File: config.mk
export PLATFORM = ihp-sg13g2
export DESIGN_NAME = inst_queue
export DESIGN_NICKNAME = d
export VERILOG_FILES = /design/src/rtl/cpu_pkg.sv /design/src/rtl/inst_queue.sv
export SDC_FILE = /design/constraint.sdc
export NUM_CORES = 1
export LEC_CHECK = 0
export BUFFER_PORTS_ARGS = -buffer_cell sg13g2_buf_2
export CORE_AREA = 18 18 230 233
export DETAILED_ROUTE_END_ITERATION = 6
export DIE_AREA = 0 0 248 251
export MAX_ROUTING_LAYER = Metal4
export PLACE_DENSITY = 0.71
export SETUP_SLACK_MARGIN = 0.4
export SLEW_MARGIN = 20
export SYNTH_ARGS = -nofsm -noshare
export SYNTH_HDL_FRONTEND = slang
export SYNTH_SLANG_ARGS = --single-unit
File: constraint.sdc
create_clock -name clk -period 1.54 [get_ports clk]
set_clock_uncertainty 0.05 [all_clocks]
set_input_delay 0.462 -clock clk [delete_from_list [all_inputs] [get_ports clk]]
set_output_delay 0.462 -clock clk [all_outputs]
set_load 0.005 [all_outputs]
File: src/rtl/cpu_pkg.sv
// ============================================================================
// Module : cpu_pkg
// Brief  : Shared CPU widths, defaults and the prefetch-queue entry type.
// Rev    : 1.0 - initial release
// ============================================================================
`default_nettype none

package cpu_pkg;

  localparam int IQ_DEPTH = 4;
  localparam int ADDR_W   = 32;
  localparam int INSTR_W  = 32;

  localparam logic [INSTR_W-1:0] NOP_INSTR = 32'h0000_0000;

  typedef struct packed {
    logic [ADDR_W-1:0]  pc;
    logic [INSTR_W-1:0] instr;
  } iq_entry_t;

endpackage

`default_nettype wire

File: src/rtl/inst_queue.sv
// ============================================================================
// Module : inst_queue
// Brief  : Fetch-to-decode instruction prefetch FIFO, flushed on taken branch.
// Rev    : 1.0 - initial release
// ============================================================================
`default_nettype none

module inst_queue
  import cpu_pkg::*;
#(
  parameter int DEPTH = IQ_DEPTH,
  parameter int AW    = ADDR_W,
  parameter int DW    = INSTR_W
) (
  input  logic                       clk,
  input  logic                       rst_n,
  input  logic                       i_flush,
  input  logic                       i_in_valid,
  output logic                       o_in_ready,
  input  logic [AW-1:0]              i_in_pc,
  input  logic [DW-1:0]              i_in_instr,
  output logic                       o_out_valid,
  input  logic                       i_out_ready,
  output logic [AW-1:0]              o_out_pc,
  output logic [DW-1:0]              o_out_instr,
  output logic [$clog2(DEPTH):0]     o_count
);

  localparam int PW = $clog2(DEPTH);
  localparam int CW = PW + 1;
  localparam logic [CW-1:0] c_FULL = CW'(DEPTH);

  logic [AW-1:0]  r_pc_mem    [DEPTH];
  logic [DW-1:0]  r_instr_mem [DEPTH];
  logic [PW-1:0]  r_wr_ptr;
  logic [PW-1:0]  r_rd_ptr;
  logic [CW-1:0]  r_count;

  logic w_in_ready;
  logic w_out_valid;
  logic w_push;
  logic w_pop;

  // Handshake readiness depends only on registered occupancy, never on same-cycle pops.
  assign w_in_ready  = (r_count != c_FULL);
  assign w_out_valid = (r_count != '0);
  assign w_push      = i_in_valid  & w_in_ready  & ~i_flush;
  assign w_pop       = w_out_valid & i_out_ready & ~i_flush;

  always_ff @(posedge clk or negedge rst_n) begin
    if (!rst_n) begin
      r_wr_ptr <= '0;
      r_rd_ptr <= '0;
      r_count  <= '0;
    end else if (i_flush) begin
      r_wr_ptr <= '0;
      r_rd_ptr <= '0;
      r_count  <= '0;
    end else begin
      if (w_push) r_wr_ptr <= r_wr_ptr + 1'b1;
      if (w_pop)  r_rd_ptr <= r_rd_ptr + 1'b1;
      case ({w_push, w_pop})
        2'b10:   r_count <= r_count + 1'b1;
        2'b01:   r_count <= r_count - 1'b1;
        default: r_count <= r_count;
      endcase
    end
  end

  // Storage needs no reset: stale entries are unreachable once pointers clear.
  always_ff @(posedge clk) begin
    if (w_push) begin
      r_pc_mem[r_wr_ptr]    <= i_in_pc;
      r_instr_mem[r_wr_ptr] <= i_in_instr;
    end
  end

  assign o_in_ready  = w_in_ready;
  assign o_out_valid = w_out_valid;
  assign o_out_pc    = w_out_valid ? r_pc_mem[r_rd_ptr]    : '0;
  assign o_out_instr = w_out_valid ? r_instr_mem[r_rd_ptr] : DW'(NOP_INSTR);
  assign o_count     = r_count;

endmodule

`default_nettype wire

## Yosys cells after proc, flatten, opt, wreduce, memory -nomap -nowiden

Memories as Yosys holds them, arrays and structs flattened.
Cells that the tools add are included.

| storage, ports and cells | value |
|---|---|
| register bits after elaboration | 7 |
| RAM bits | 256 |
| memories kept | 2 |
| input port bits | 69 |
| word-level logic and storage cells | 31 |

| operators by class | value |
|---|---|
| bitwise gates (word level) | 5 |
| eq/ne operators | 3 |
| reduce and logical (&&, ||, !) cells | 4 |
| multiplexer cells | 10 |
| add/sub/neg operators | 4 |

Memory list:

| name | depth | bits a word | read ports | clocked after memory_dff | write ports | line | text |
|---|---|---|---|---|---|---|---|
| r_instr_mem | 4 | 32 | 1 | 0 | 1 | inst_queue.sv:34 | `logic [DW-1:0] r_instr_mem [DEPTH];` |
| r_pc_mem | 4 | 32 | 1 | 0 | 1 | inst_queue.sv:33 | `logic [AW-1:0] r_pc_mem [DEPTH];` |

Operator list:

| operator | number |
|---|---|
| $mux W32 | 2 |
| $mux W2 | 4 |
| $pmux W3 S2 | 1 |
| $reduce_bool A3 Y1 | 2 |
| $add A2 B1 Y2 const B | 2 |
| $and A1 B1 Y1 | 4 |
| $reduce_bool A2 Y1 | 2 |
| $add A3 B1 Y3 const B | 1 |
| $mux W3 | 1 |
| $ne A3 B3 Y1 const B | 1 |
| $sub A3 B1 Y3 const B | 1 |
| $eq A2 B1 Y1 const B | 1 |
| $eq A2 B2 Y1 const B | 1 |
| $mux W1 | 2 |
| $not A1 Y1 | 1 |

## Depth between registers and ports, before layout

Gate-level depths: netlist of run 1.

| depth | value |
|---|---|
| depth after elaboration | 6 |
| gate-level depth with buffers | 8 |

## Worst setup path after synthesis of run 1

OpenSTA, ideal clock, no wires.

| timing | value |
|---|---|
| path kind | reg-to-output |
| start | reg r_rd_ptr[0] |
| end | out o_out_pc[10] |
| path buffers | 2 |
| arrival | 0.959 ns |
| data required time | 1.028 ns |
| cell stages (with the launch flop) | 5 |
| path slack | 0.069 ns |
| path through | dfrbpq_1 -> buf_1 -> buf_1 -> mux4_1 -> and2_1 |

| on the way | value |
|---|---|
| longest elaborated chain between the ends | 2 |

Ends and longest elaborated chain:

| element | line | text |
|---|---|---|
| start, declared | inst_queue.sv:36 | `logic [PW-1:0] r_rd_ptr;` |
| start signal, assigned | inst_queue.sv:61 | `if (w_pop) r_rd_ptr <= r_rd_ptr + 1'b1;` |
| $mem_v2 Z4 W32 | - |  |
| $mux W32 | inst_queue.sv:80 | `assign o_out_pc = w_out_valid ? r_pc_mem[r_rd_ptr] : '0;` |
| end, declared | inst_queue.sv:24 | `output logic [AW-1:0] o_out_pc,` |

No other way between the ends.

## Worst setup path after layout of run 1

| timing | value |
|---|---|
| start | reg r_rd_ptr[0] |
| end | out o_out_instr[5] |

| on the way | value |
|---|---|
| longest elaborated chain between the ends | 2 |

Ends and longest elaborated chain:

| element | line | text |
|---|---|---|
| $mem_v2 Z4 W32 | - |  |
| $mux W32 | inst_queue.sv:81 | `assign o_out_instr = w_out_valid ? r_instr_mem[r_rd_ptr] : DW'(NOP_INSTR);` |
| end, declared | inst_queue.sv:25 | `output logic [DW-1:0] o_out_instr,` |

No other way between the ends.

==> impl_metrics.env, run 1 <==
export IMPL_num_fill_cells=1813
export IMPL_dieArea_sq_um=62200
export IMPL_fanout_violations=0
export IMPL_drc_errors=0
export IMPL_hold_buffers=0
export IMPL_final_common_cell="dfrbpq_1"
export IMPL_grt_pass1_vias=8046
export IMPL_synth_warnings=1
export IMPL_power_frac_clock=0.293
export IMPL_clk_pin_slew_worst_paths_ns=0.03
export IMPL_wirelength_um=38500
export IMPL_synth_distinct_cells=30
export IMPL_clkLatencyLatePin_ns=0.31
export IMPL_cts_tree="built"
export IMPL_cpMostUsedCell="buf_16"
export IMPL_synth_avg_cell_area_sq_um=29.4
export IMPL_synthTopCellsByArea="dfrbpq_1 58%, mux2_1 21%, mux4_1 11%"
export IMPL_required_ns=1.03
export IMPL_cp_slowest_stage_delay_ns=0.25
export IMPL_syn_area_sq_um=22100
export IMPL_maxSlewHeadroom=0.912
export IMPL_h_tree_depth=3
export IMPL_critical_path_class="register to output port"
export IMPL_ys_ff_latch=263
export IMPL_min_period_ns=1.69
export IMPL_clk_path_buf_depth=3
export IMPL_clockRootBuffer="buf_8"
export IMPL_max_freq_mhz=592
export IMPL_drive_gt1_frac=0.249
export IMPL_cts_made_buffers=42
export IMPL_gr_total_overflow=0
export IMPL_hpwl_um=27500
export IMPL_setup_slack_ns=-0.150
export IMPL_row_count=56
export IMPL_rsz0062_at_grt="true"
export IMPL_synth_top_area_cell="dfrbpq_1"
export IMPL_place_gp_congestion=0.637
export IMPL_synth_top_area_frac=0.583
export IMPL_wl_per_cell_um=30.3
export IMPL_p_per_area_nw_per_um2=701
export IMPL_dr_first_iter_drc_count=287
export IMPL_leakage_nw=1220
export IMPL_finalNetCount=1332
export IMPL_crit_chain="buf_16, buf_16, mux4_1, and2_1, buf_2"
export IMPL_drt_vias_per_instance=5.49
export IMPL_die_y_um=251
export IMPL_track_usage=0.113
export IMPL_yosysSeqAreaShare=0.583
export IMPL_critical_path_slowest_cell="dfrbpq_2"
export IMPL_p_comb_frac=0.130
export IMPL_final_hold_violation_count=0
export IMPL_vias=6968
export IMPL_power_switching_mw=3.53
export IMPL_worstPathBufferInverterCount=3
export IMPL_cp_arrival_ns=1.18
export IMPL_chipWidth_um=248
export IMPL_grt_max_degree=9
export IMPL_cts_sinks=263
export IMPL_portBuffers=137
export IMPL_violations="setup timing"
export IMPL_start_kind="register"
export IMPL_sw_frac_of_total=0.165
export IMPL_grt_first_pass_wirelength_um=58700
export IMPL_p_total_mw=21.3
export IMPL_antenna_found_initial=0
export IMPL_hold_class="register to register"
export IMPL_ir_drop_mv=6.91
export IMPL_synthCells=751
export IMPL_areaGrowthSynthToFinish_pct=37.7
export IMPL_cp_end_kind="output port"
export IMPL_antenna_left=0
export IMPL_crit_family="buffers and inverters"
export IMPL_worstMarginPinSlew_ns=0.220
export IMPL_pwr_share_seq=0.577
export IMPL_status="finished, violations left"
export IMPL_insertedDiodeCount=0
export IMPL_drv_cap=0
export IMPL_holdWs_ns=0.264
export IMPL_num_tap_cells=0
export IMPL_crit_fanout=8
export IMPL_finalSetupViolations=64
export IMPL_core_area_sq_um=44800
export IMPL_post_route_period_util=1.10
export IMPL_slew_viol_final=0
export IMPL_dr_pass1_iters=4
export IMPL_intPower_mw=17.8
export IMPL_ios=138
export IMPL_initial_core_util=0.493
export IMPL_final_cell_mix="258 x dfrbpq_1, 256 x tiehi, 252 x mux2_1"
==> registers in the layout, indices dropped and copies added, names as in the netlist <==
name,flops
r_wr_ptr,2
r_pc_mem,128
r_instr_mem,128
o_count,3
r_rd_ptr,2
==> power groups by stage <==
stage / registers [mW] / logic (mW) / clock network [mW]
after floorplan: 12.1 / 1.99 / 0
after global placement: 12.4 / 2.36 / 0
after detailed placement: 12.4 / 2.40 / 0
after CTS: 12.3 / 2.73 / 6.30
after global routing: 12.5 / 3.00 / 6.57
final: 12.3 / 2.77 / 6.24
==> logic make-up (layout without fill, tap and decap cells) <==
group	count (synthesis)	after routing	synth area share
and+or+nand+nor	93	93	0.0384
xor gates and xnor gates	4	4	0.00263
DFF	263	263	0.583
AOI/OAI and AO/OA	9	9	0.00443
other	1	256	0.000328
buffers and inverters	61	324	0.0503
muxes	320	320	0.321
==> synth_stat cells (all sizes together) <==
library cell and instances:
dfrbpq 263, mux2 256, and2 66, mux4 64, buf 58, a21oi 6, nor2 6, nor2b 6
nand2 4, inv 3, nand3 3, a221oi 2, nand2b 2, xnor2 2, xor2 2, and4 1
nand3b 1, nand4 1, nor3 1, nor4 1, o21ai 1, or3 1, tiehi 1
==> metal layers <==
layer | vias to the layer above | global-route usage | wire length [um]
Metal3 | 43 | 0.128 | 16700
Metal5 | - | - | 0
Metal2 | 3116 | 0.206 | 21700
Metal1 | 3809 | - | -
Metal4 | 0 | 0 | 173
==> worst paths after layout <==
path	startpoint	end	slack [ns]	cells after the start
hold / removal	r_instr_mem[1][5]	r_instr_mem[1][5]	0.26	1
max in group asynchronous	rst_n	r_rd_ptr[0]	1.05	1
setup / recovery	r_rd_ptr[0]	o_out_instr[5]	-0.15	5
setup reg to reg	o_count[2]	r_instr_mem[1][21]	0.11	10
min in group asynchronous	rst_n	r_rd_ptr[1]	0.37	1
hold reg to reg	r_instr_mem[1][5]	r_instr_mem[1][5]	0.26	1
==> through the flow <==
step / TNS (ns) / setup slack (ns) / cells / instance area [sq um] / util
after global placement: 0 / 0.0126 / 1180 / 25200 / 0.562
after global routing: -12.65 / -0.246 / 1269 / 30400 / 0.679
after CTS: -8.68 / -0.178 / 1262 / 30000 / 0.669
after floorplan: 0 / 0.228 / 1006 / 24700 / -
after detailed placement: 0 / 0.00684 / 1180 / 25200 / 0.562
final: -7.31 / -0.150 / 1269 / 30400 / 0.679
==> final cells by class <==
cell class | count | area (sq um) | share of cell area
sequential | 263 | 12900 | 0.424
multi-input combinational | 426 | 8100 | 0.266
timing repair buffer | 271 | 5520 | 0.181
clock buffer | 49 | 2030 | 0.0666
tie | 256 | 1860 | 0.0611
inverter | 3 | 23.6 | 0.000775
clock inverter | 1 | 5.44 | 0.000179
==> repair_timing <==
item / CTS / global route
pin swaps: 43 / 11
gates resized for setup: 213 / 24
setup endpoints to repair: 324 / 326
setup buffers: 32 / 7
Note: power is estimated with default switching activity, not from simulation.
==> inputs of run 2 (changes only) <==
- CORE_AREA: 18 18 230 233 -> 18 18 255 258
- DIE_AREA: 0 0 248 251 -> 0 0 273 276
- PLACE_DENSITY: 0.71 -> not set
==> run 2 against run 1 <==
  * The flow still finishes with violations (setup timing)
  * First-iteration DRC count is 17% lower
  * Total power is 0.12% higher
  * Clock power hardly changed
  * Core utilization is 13 points lower
  * Via count is 0.16% higher
  * Die area is 21% higher
  * Sequential share of layout area is 0.47 points lower
  * Non-clock buffer count is 15 higher
  * Global-route usage is 2.1 points lower
  * Maximum frequency is 1.0% higher
  * Largest cell class unchanged
  * Routed wire length is 0.23% higher
  * Critical path depth stayed put
==> impl_metrics.env, run 2 (synthesis gave the netlist of run 1 again) <==
export IMPL_min_period_ns=1.67
export IMPL_place_gp_congestion=0.608
export IMPL_antenna_found_initial=0
export IMPL_areaGrowthSynthToFinish_pct=39.2
export IMPL_die_y_um=276
export IMPL_required_ns=1.03
export IMPL_wl_per_cell_um=30.1
export IMPL_critical_path_class="register to output port"
export IMPL_setup_slack_ns=-0.132
export IMPL_ir_drop_mv=10.2
export IMPL_ios=138
export IMPL_metal3_length_um=17900
export IMPL_start_kind="register"
export IMPL_gr_total_overflow=0
export IMPL_metal4RoutedLength_um=92
export IMPL_insertedDiodeCount=0
export IMPL_post_route_period_util=1.09
export IMPL_hold_class="register to register"
export IMPL_initial_core_util=0.392
export IMPL_slew_viol_final=0
export IMPL_drv_cap=0
export IMPL_worstPathBufferInverterCount=3
export IMPL_p_per_area_nw_per_um2=694
export IMPL_clockRootBuffer="buf_8"
export IMPL_crit_chain="buf_8, buf_16, mux4_1, and2_1, buf_2"
export IMPL_wl_metal2_um=20600
export IMPL_hpwl_um=27900
export IMPL_maxSlewHeadroom=0.923
export IMPL_cts_made_buffers=42
export IMPL_core_area_sq_um=56400
export IMPL_finalSetupViolations=64
export IMPL_portBuffers=137
export IMPL_crit_fanout=8
export IMPL_row_count=63
export IMPL_num_fill_cells=2783
export IMPL_wirelength_um=38600
export IMPL_drc_errors=0
export IMPL_chipWidth_um=273
export IMPL_final_cell_mix="258 x dfrbpq_1, 256 x tiehi, 252 x mux2_1"
export IMPL_place_area_sq_um=25200
export IMPL_grt_first_pass_wirelength_um=58900
export IMPL_dieArea_sq_um=75300
export IMPL_drive_gt1_frac=0.262
export IMPL_clk_pin_slew_worst_paths_ns=0.03
export IMPL_crit_family="buffers and inverters"
export IMPL_num_tap_cells=0
export IMPL_clkLatencyLatePin_ns=0.31
export IMPL_cp_slowest_stage_delay_ns=0.27
export IMPL_cts_sinks=263
export IMPL_final_common_cell="dfrbpq_1"
export IMPL_drt_vias_per_instance=5.44
export IMPL_dr_pass1_iters=4
export IMPL_status="finished, violations left"
export IMPL_hold_buffers=0
export IMPL_design_area_sq_um=30800
export IMPL_fanout_violations=0
export IMPL_final_hold_violation_count=0
export IMPL_cp_arrival_ns=1.16
export IMPL_leakage_nw=1910
export IMPL_h_tree_depth=3
export IMPL_violations="setup timing"
export IMPL_dr_first_iter_drc_count=239
export IMPL_fin_setup_tns_ns=-5.31
export IMPL_antenna_left=0
export IMPL_track_usage=0.0918
export IMPL_cp_end_kind="output port"
export IMPL_clk_path_buf_depth=3
export IMPL_grt_pass1_vias=8041
export IMPL_grt_max_degree=9
export IMPL_finalNetCount=1347
export IMPL_critical_path_slowest_cell="mux4_1"
export IMPL_max_freq_mhz=598
export IMPL_worstMarginPinSlew_ns=0.192
export IMPL_final_util=0.546
export IMPL_cts_tree="built"
export IMPL_vias=6979
export IMPL_rsz0062_at_grt="true"
run 2: changes by cell type in the layout (fill, tap and decap cells not counted), sizes merged:
cell | previous run | this run
buf | 320 | 335
run 2: where the power goes:
part	total [mW]	internal, mW	switching [mW]
combinational	2.80	1.97	0.829
sequential	12.3	11.7	0.611
clock	6.27	4.19	2.08
total	21.4	17.8	3.52
run 2: worst paths after layout:
kind	to	start	slack [ns]	cells past startpoint
max	o_out_instr[3]	r_rd_ptr[0]	-0.13	5
min	r_instr_mem[2][9]	r_instr_mem[2][9]	0.26	1
max reg2reg	r_pc_mem[1][9]	o_count[2]	0.05	12
min reg2reg	r_instr_mem[2][9]	r_instr_mem[2][9]	0.26	1
max in group asynchronous	r_wr_ptr[0]	rst_n	1.05	1
min in group asynchronous	o_count[2]	rst_n	0.36	1
run 2: cell type report:
class,count,area [sq um],share of cell area
Sequential cell,263,12900,0.419
Multi-Input combinational cell,426,8100,0.263
Timing Repair Buffer,286,5860,0.191
Clock buffer,49,2030,0.0659
Tie cell,256,1860,0.0604
Inverter,3,21.8,0.000708
Clock inverter,1,5.44,0.000177
run 2: per-layer routing:
layer   part of all wire  GRT usage
Metal2              0.53      0.155
Metal5                 0          -
Metal3              0.46      0.115
Metal4            0.0024          0
run 2: per-stage QoR:
step	hold WS (ns)	cells	power [mW]	setup WS (ns)
2_1_floorplan	0.249	1006	14.1	0.228
3_3_place_gp	0.259	1182	14.7	0.0234
3_5_place_dp	0.259	1182	14.8	0.00610
4_1_cts	0.268	1279	21.4	-0.177
5_1_grt	0.273	1284	22.1	-0.221
6_report	0.264	1284	21.4	-0.132
run 2: timing repair:
item | CTS | global route
pin swaps | 4 | 5
endpoints found under the setup margin | 319 | 328
gates resized for setup | 226 | 28
setup buffers | 47 | 5
gates cloned | 0 | 0
==> inputs of run 3 (changes only) <==
- clock period: 1.54 -> 1.8 ns (I/O delays scaled with it)
==> run 3 against run 2 <==
  * The flow now finishes without violations
  * Combinational power down 19%
  * Clock power down 14%
  * Core utilization down 2.8 points
  * Via count down 2.1%
  * Final cell count down 2.1%
  * Sequential share of layout area up 2.2 points
  * Setup slack better by 0.16 ns
  * Largest cell class unchanged
==> impl_metrics.env, run 3 (synthesis gave the netlist of run 1 again) <==
export IMPL_status="completed"
export IMPL_cts_made_buffers=42
export IMPL_p_per_area_nw_per_um2=621
export IMPL_finalNetCount=1320
export IMPL_pwr_share_seq=0.580
export IMPL_crit_family="buffers and inverters"
export IMPL_setup_slack_ns=0.0317
export IMPL_p_comb_frac=0.125
export IMPL_grt_pass1_vias=7906
export IMPL_clockRootBuffer="buf_8"
export IMPL_critical_path_class="register to output port"
export IMPL_final_cell_mix="259 x dfrbpq_1, 256 x tiehi, 252 x mux2_1"
export IMPL_insertedDiodeCount=0
export IMPL_ir_drop_mv=16.9
export IMPL_drt_vias_per_instance=5.44
export IMPL_core_area_sq_um=56400
export IMPL_required_ns=1.21
export IMPL_maxSlewHeadroom=0.928
export IMPL_place_area_sq_um=25100
export IMPL_min_period_ns=1.77
export IMPL_placed_cells=1178
export IMPL_fin_setup_tns_ns=0
export IMPL_max_freq_mhz=566
export IMPL_start_kind="register"
export IMPL_regArea_sq_um=12900
export IMPL_antenna_found_initial=0
export IMPL_drc_errors=0
export IMPL_clk_path_buf_depth=3
export IMPL_num_tap_cells=0
export IMPL_worstMarginPinSlew_ns=0.180
export IMPL_intPower_mw=15.2
export IMPL_cp_arrival_ns=1.18
export IMPL_antenna_left=0
export IMPL_fanout_violations=0
export IMPL_row_count=63
export IMPL_num_fill_cells=2907
export IMPL_rsz0062_at_grt="true"
export IMPL_holdWs_ns=0.264
export IMPL_cp_slowest_stage_delay_ns=0.23
export IMPL_leakage_nw=1960
export IMPL_clkLatencyLatePin_ns=0.31
export IMPL_chipWidth_um=273
export IMPL_crit_fanout=7
export IMPL_areaGrowthSynthToFinish_pct=32.2
export IMPL_clk_pin_slew_worst_paths_ns=0.02
export IMPL_gr_total_overflow=0
export IMPL_dr_first_iter_drc_count=223
export IMPL_hpwl_um=28000
export IMPL_critical_path_slowest_cell="dfrbpq_2"
export IMPL_vias=6832
export IMPL_slew_viol_final=0
export IMPL_final_hold_violation_count=0
export IMPL_power_frac_clock=0.296
export IMPL_power_switching_mw=2.99
export IMPL_place_gp_congestion=0.647
export IMPL_track_usage=0.0894
export IMPL_pre_cts_slack_ns=-0.104
export IMPL_ios=138
export IMPL_grt_max_degree=9
export IMPL_grt_first_pass_wirelength_um=57200
export IMPL_drive_gt1_frac=0.240
export IMPL_hold_class="register to register"
export IMPL_design_area_sq_um=29200
export IMPL_initial_core_util=0.392
export IMPL_final_common_cell="dfrbpq_1"
export IMPL_h_tree_depth=3
export IMPL_sw_frac_of_total=0.165
export IMPL_wirelength_um=37700
export IMPL_cp_end_kind="output port"
export IMPL_die_y_um=276
export IMPL_final_util=0.518
export IMPL_drv_cap=0
export IMPL_wl_per_cell_um=30.0
export IMPL_cts_sinks=263
export IMPL_stdcell_count=1257
export IMPL_dieArea_sq_um=75300
export IMPL_finalSetupViolations=0
export IMPL_portBuffers=137
export IMPL_multi_input_area_sq_um=8110
export IMPL_post_route_period_util=0.982
export IMPL_crit_chain="buf_16, buf_4, mux4_1, and2_2, buf_2"
export IMPL_dr_pass1_iters=4
export IMPL_worstPathBufferInverterCount=3
export IMPL_cts_tree="built"
export IMPL_p_total_mw=18.1
==> run 3: repair_timing <==
item | in CTS | in global routing
resized for setup | 107 | 86
hold buffers | 0 | 0
setup buffers | 7 | 22
pin swaps | 33 | 16
endpoints found under the setup margin | 176 | 281
==> run 3: cell type report <==
| class | count | area share |
|---|---|---|
| clock buffers | 49 | 0.0694 |
| clock inverters | 1 | 0.000186 |
| inverters | 3 | 0.000745 |
| multi-input cells | 426 | 0.278 |
| flip-flops and latches | 263 | 0.441 |
| tie cells | 256 | 0.0636 |
| repair buffers | 259 | 0.147 |
==> run 3: power by group through the flow <==
stage / Combinational (mW) / Clock [mW] / Sequential, mW
after CTS: 2.19 / 5.43 / 10.5
after floorplan: 1.63 / 0 / 10.4
after global placement: 2.02 / 0 / 10.6
after detailed placement: 2.05 / 0 / 10.6
after global routing: 2.46 / 5.64 / 10.7
final: 2.26 / 5.37 / 10.5
==> run 3: path summary, 6_finish.rpt <==
check	cells past startpoint	slack, ns	to	start
worst max-delay path	5	0.03	o_out_instr[30]	r_rd_ptr[0]
worst min-delay path	1	0.26	r_pc_mem[3][21]	r_pc_mem[3][21]
worst max register to register	9	0.44	r_instr_mem[0][6]	o_count[2]
worst min register to register	1	0.26	r_pc_mem[3][21]	r_pc_mem[3][21]
max in group asynchronous	1	1.25	r_wr_ptr[1]	rst_n
min in group asynchronous	1	0.42	o_count[0]	rst_n
==> run 3: worst register-to-register path: cells and delay by family (launching register included) <==
| kind | cells | stage delay [ns] |
|---|---|---|
| muxes | 1 | 0.13 |
| DFF | 1 | 0.19 |
| buffers and inverters | 5 | 0.48 |
| and+or+nand+nor | 2 | 0.26 |
| AOI/OAI and AO/OA | 1 | 0.13 |
==> run 3: routing by layer <==
metal	vias to the layer above	routed length [um]	track usage
Metal4	0	71	0
Metal2	3047	20100	0.147
Metal1	3775	-	-
Metal3	10	17600	0.115
Metal5	-	0	-
